### src/rtl/flipflop_t_counter_updown.sv
// Synchronous modulo-MODULO up/down counter built from T-type state cells.
// Per-bit toggle enables come from the current count; q_inverse is its own toggling register.
module flipflop_t_counter_updown #(
  parameter int unsigned WIDTH  = 4,
  parameter int unsigned MODULO = 10
) (
  input  logic             clk,
  input  logic             rst,
  input  logic             en,
  input  logic             up,
  input  logic             load,
  input  logic [WIDTH-1:0] load_value,
  output logic [WIDTH-1:0] q,
  output logic [WIDTH-1:0] q_inverse,
  output logic             wrap,
  output logic             load_err
);

  localparam int unsigned EXT_W = WIDTH + 1;
  localparam logic [WIDTH-1:0] MAX_VAL = WIDTH'(MODULO - 1);
  localparam logic [EXT_W-1:0] MOD_EXT = EXT_W'(MODULO);

  logic [WIDTH-1:0] t_up_c;
  logic [WIDTH-1:0] t_dn_c;
  logic [WIDTH-1:0] t_c;
  logic             wrap_c;
  logic             load_ok_c;
  logic             at_max_c;
  logic             at_zero_c;

  // Classic T-counter enables: a bit toggles when all lower bits are 1 (up) or 0 (down).
  always_comb begin
    logic carry_up;
    logic carry_dn;
    t_up_c   = '0;
    t_dn_c   = '0;
    carry_up = 1'b1;
    carry_dn = 1'b1;
    for (int i = 0; i < int'(WIDTH); i++) begin
      t_up_c[i] = carry_up;
      t_dn_c[i] = carry_dn;
      carry_up  = carry_up & q[i];
      carry_dn  = carry_dn & ~q[i];
    end
  end

  // Modulo override: at the range ends the toggle vector jumps straight to the wrap target.
  always_comb begin
    at_max_c  = (q == MAX_VAL);
    at_zero_c = (q == '0);
    t_c       = up ? t_up_c : t_dn_c;
    wrap_c    = 1'b0;
    if (up && at_max_c) begin
      t_c    = q;
      wrap_c = 1'b1;
    end else if (!up && at_zero_c) begin
      t_c    = MAX_VAL;
      wrap_c = 1'b1;
    end
  end

  assign load_ok_c = ({1'b0, load_value} < MOD_EXT);

  // Priority per edge: rst > load > en > hold.
  always_ff @(posedge clk) begin
    if (rst) begin
      q         <= '0;
      q_inverse <= '1;
      wrap      <= 1'b0;
      load_err  <= 1'b0;
    end else if (load) begin
      wrap <= 1'b0;
      if (load_ok_c) begin
        q         <= load_value;
        q_inverse <= ~load_value;
        load_err  <= 1'b0;
      end else begin
        load_err <= 1'b1;
      end
    end else if (en) begin
      q         <= q ^ t_c;
      q_inverse <= q_inverse ^ t_c;
      wrap      <= wrap_c;
      load_err  <= 1'b0;
    end else begin
      wrap     <= 1'b0;
      load_err <= 1'b0;
    end
  end

endmodule

### config.mk
export PLATFORM = ihp-sg13g2
export DESIGN_NAME = flipflop_t_counter_updown
export DESIGN_NICKNAME = d
export VERILOG_FILES = /design/src/rtl/flipflop_t_counter_updown.sv
export SDC_FILE = /design/constraint.sdc
export NUM_CORES = 1
export LEC_CHECK = 0
export BUFFER_PORTS_ARGS = -buffer_cell sg13g2_buf_2
export CAP_MARGIN = 20
export CORE_AREA = 17 17 80 83
export DETAILED_ROUTE_END_ITERATION = 7
export DIE_AREA = 0 0 97 100
export PLACE_DENSITY_LB_ADDON = 0.05
export SLEW_MARGIN = 40
export SYNTH_ARGS = -nofsm -noshare
export SYNTH_HDL_FRONTEND = slang
export SYNTH_SLANG_ARGS = --single-unit
export TNS_END_PERCENT = 50
### constraint.sdc
create_clock -name clk -period 2.5 [get_ports clk]
set_input_delay 0.5 -clock clk [delete_from_list [all_inputs] [get_ports clk]]
set_output_delay 0.5 -clock clk [all_outputs]
set_load 0.005 [all_outputs]
==> impl_results.md <==
* I/O Pins at 19
* Internal at 281.7 uW
* Critical path depth in cells at 7
* CP top delay family: compound AO/OA/AOI/OAI gates
* Clock Skews at 1.049 ps
* Number of CTS-inserted buffers at 3
* Design Power at 357.4 uW
* Area growth syn-to-layout at 21.32%
* Overflow after GRT at 0
* Yosys warning count at 1
* Sequential area share after synthesis at 41.41%
* Drt initial violations at 20
* Hold Slack at 336.7 ps
* Hold Crit Class: reg -> reg
* Clock buffer depth at 2
* Core area at 3774 sq um
* Hold Startpoint: q_inverse[3]
* Die X at 97 um
* Largest family of logic cells by synthesized area: simple AND/OR/NAND/NOR gates
* Max-cap check violation count at 0
* # rows at 16
* Die area at 9700 sq um
* Most common cell after layout, fill and taps aside: buf_2
* Residual DRC count at 0
* Peak supply drop at 0.7854 mV
* Port Buf Inserts at 18
* Reg2Reg Capture Point: q_inverse[1]
* Net switching power at 75.62 uW
* LEAKAGE at 0.1503 uW
* CP max stage cell: o21ai_1
* Vias in the first global route at 658
* Routed vias/inst at 5.670
* Tap cell instance count at 0
* Clk sinks at 10
* Setup Viol. Count Final at 0
* Synthesized flop and latch total at 10
* Final Max Tran Viols at 0
* Highest Clock Rate at 0.7733 GHz
* Reg power frac at 65.0%
* Synth Cell Area at 1183 sq um
* Rel. slew slack at 88.19%
* Crit Reg-Reg Startpoint: q[2]
* H-Tree Level Count at 1
* Least-Margin Pin Slew at 296.1 ps
* Via count at 635
* R2r setup slk at 1390 ps
* Die H at 100 um
* Final #Nets at 123
* Post-synthesis mux area share at 7.822%
* Status: completed
* RSZ-0062 raised after global routing: no
* Top cell type's share of synthesized area at 41.41%
* Yosys top cell by area: dfrbpq_1
* CP Capture Type: flop
* DP Area at 1408 sq um
* Fillers at 252
* WP buf/inv at 3
* Clock power frac at 16.0%
* Top cells by area, synth: dfrbpq_1 (41%), a21oi_1 (10%), mux2_1 (6.1%), nand3_1 (4.6%), o21ai_1 (4.6%)
* Post-synth top flop: dfrbpq_1
* Antenna viol nets, final at 0
* Minimum clock period at 1293 ps
* Hold_buf cts at 0
* Unique masters post-synth at 25
* DPL Wire Length at 1.936 mm
* PD cells at 249.1 nW/um^2
* Iteration count of the initial detailed-routing pass at 4
* Final Hold Vio Count at 0
* Compound-Gate Fraction of Synth Area at 17.64%
* Reg2Reg Depth at 5
* Data arrival, critical path at 1350 ps
* Total Wirelength at 2.378 mm
* CTS clk-pin slew, worst paths at 60 ps
* Crit-path cells: buf_2 -> inv_4 -> buf_1 -> o21ai_1 -> a21oi_1 -> mux2_1 -> or2_1
* First-pass GRT wire length at 3.981 mm
* Startpoint Class: input pin
* Gr usage total at 3.878%
* Antenna fix cells at 0
* Critical path type: in -> reg
* Setup TNS at 0 ps
* Most frequent cells in the layout: buf_2 (21), a21oi_1 (13), dfrbpq_1 (10), tiehi (10)
* Initial antenna violation count at 0
* Crit path max fanout at 6
* Logic pwr share at 19.0%
* Number of gates resized after CTS at 0
* Placed Instances at 109
* Largest stage delay, worst path at 280 ps
* Mapped Avg Cell Area at 14.79 sq um
* Root Driver: buf_2
* Clock latency on the worst-skew pair at 160 ps
* Initial Utilization at 31.35%
* Hold depth at 2
* Max-fanout violation count at 0
* Fin cells at 112
* Final period utilization at 51.73%
* XOR/XNOR share of the synthesized area at 0%
* Largest net degree at the start of global routing at 9
* Data required, critical path at 2560 ps
* Post-synthesis simple-gate area fraction at 26.38%
* Switch share at 21.16%
* Post-synthesis instance total at 80
* GPL Wtd Cong at 0.4805
* CTS tree: built
* Routed len/inst at 21.23 um
* Cell area after layout at 1435 sq um
* # Post-CTS Setup Buffers at 0
* Worst hold endpoint: q_inverse[3]
* Ratio of cells with drive above 1 in the final layout at 21.43%
## power groups by stage
stage | registers (uW) | logic (uW) | clock network, uW
3_5_place_dp | 236 | 68.6 | 0
4_1_cts | 232 | 68.8 | 60.8
2_1_floorplan | 236 | 43.3 | 0
3_3_place_gp | 236 | 68.7 | 0
5_1_grt | 234 | 77.7 | 67.6
6_report | 232 | 67.9 | 57.1
## layout make-up
| class | count | area [sq um] | share of cell area [%] |
|---|---|---|---|
| multi-input cells | 61 | 613.3 | 42.73 |
| flip-flops and latches | 10 | 489.9 | 34.13 |
| repair buffers | 23 | 199.6 | 13.91 |
| tie cells | 10 | 72.58 | 5.057 |
| inverters | 5 | 32.66 | 2.276 |
| clock buffers | 3 | 27.22 | 1.896 |
## flip-flops by register name, indices dropped and copies added, names as in the netlist
signal and cells:
load_err 1, q 4, wrap 1, q_inverse 4
## layer usage
layer	up-vias	track usage, %	wire length, um
Metal5	-	0	0
Metal4	0	0	47
Metal3	12	6.494	1210
Metal2	280	9.430	1119
Metal1	343	-	-
## cell usage after synthesis (4+ instances only)
library cell  instances
a21oi_1              13
dfrbpq_1             10
inv_1                 4
mux2_1                4
nand2_1               4
nand2b_1              4
nand3_1               6
nor2_1                6
nor3_1                5
o21ai_1               6
## tightest hold or removal path: stages, from the launching register on
cell and delay (ps):
dfrbpq_1 200, a21oi_1 60, o21ai_1 50
## through the flow
step                setup WS [ps]  util (%)
finish                       1207     38.03
global route                 1160     38.03
CTS                          1224     38.03
detailed placement           1040     37.31
global placement             1074     37.31
floorplan                    1293         -
## how the worst max path moves through the flow
stage                  start           end  slack [ps]
2_1_floorplan  load_value[1]  q_inverse[0]        1290
3_5_place_dp            load  q_inverse[2]        1040
3_3_place_gp            load  q_inverse[0]        1070
6_report                load  q_inverse[0]        1210
5_1_grt                 load  q_inverse[0]        1160
4_1_cts                 load  q_inverse[2]        1220
## cells by family (layout without fill, tap and decap cells)
group	Yosys count	after routing
AO/OA/AOI/OAI	22	22
buffers and inverters	8	31
flip-flops	10	10
multiplexers	5	5
other	1	10
AND/OR/NAND/NOR	34	34
No activity file was read; power rests on OpenSTA's default activity.
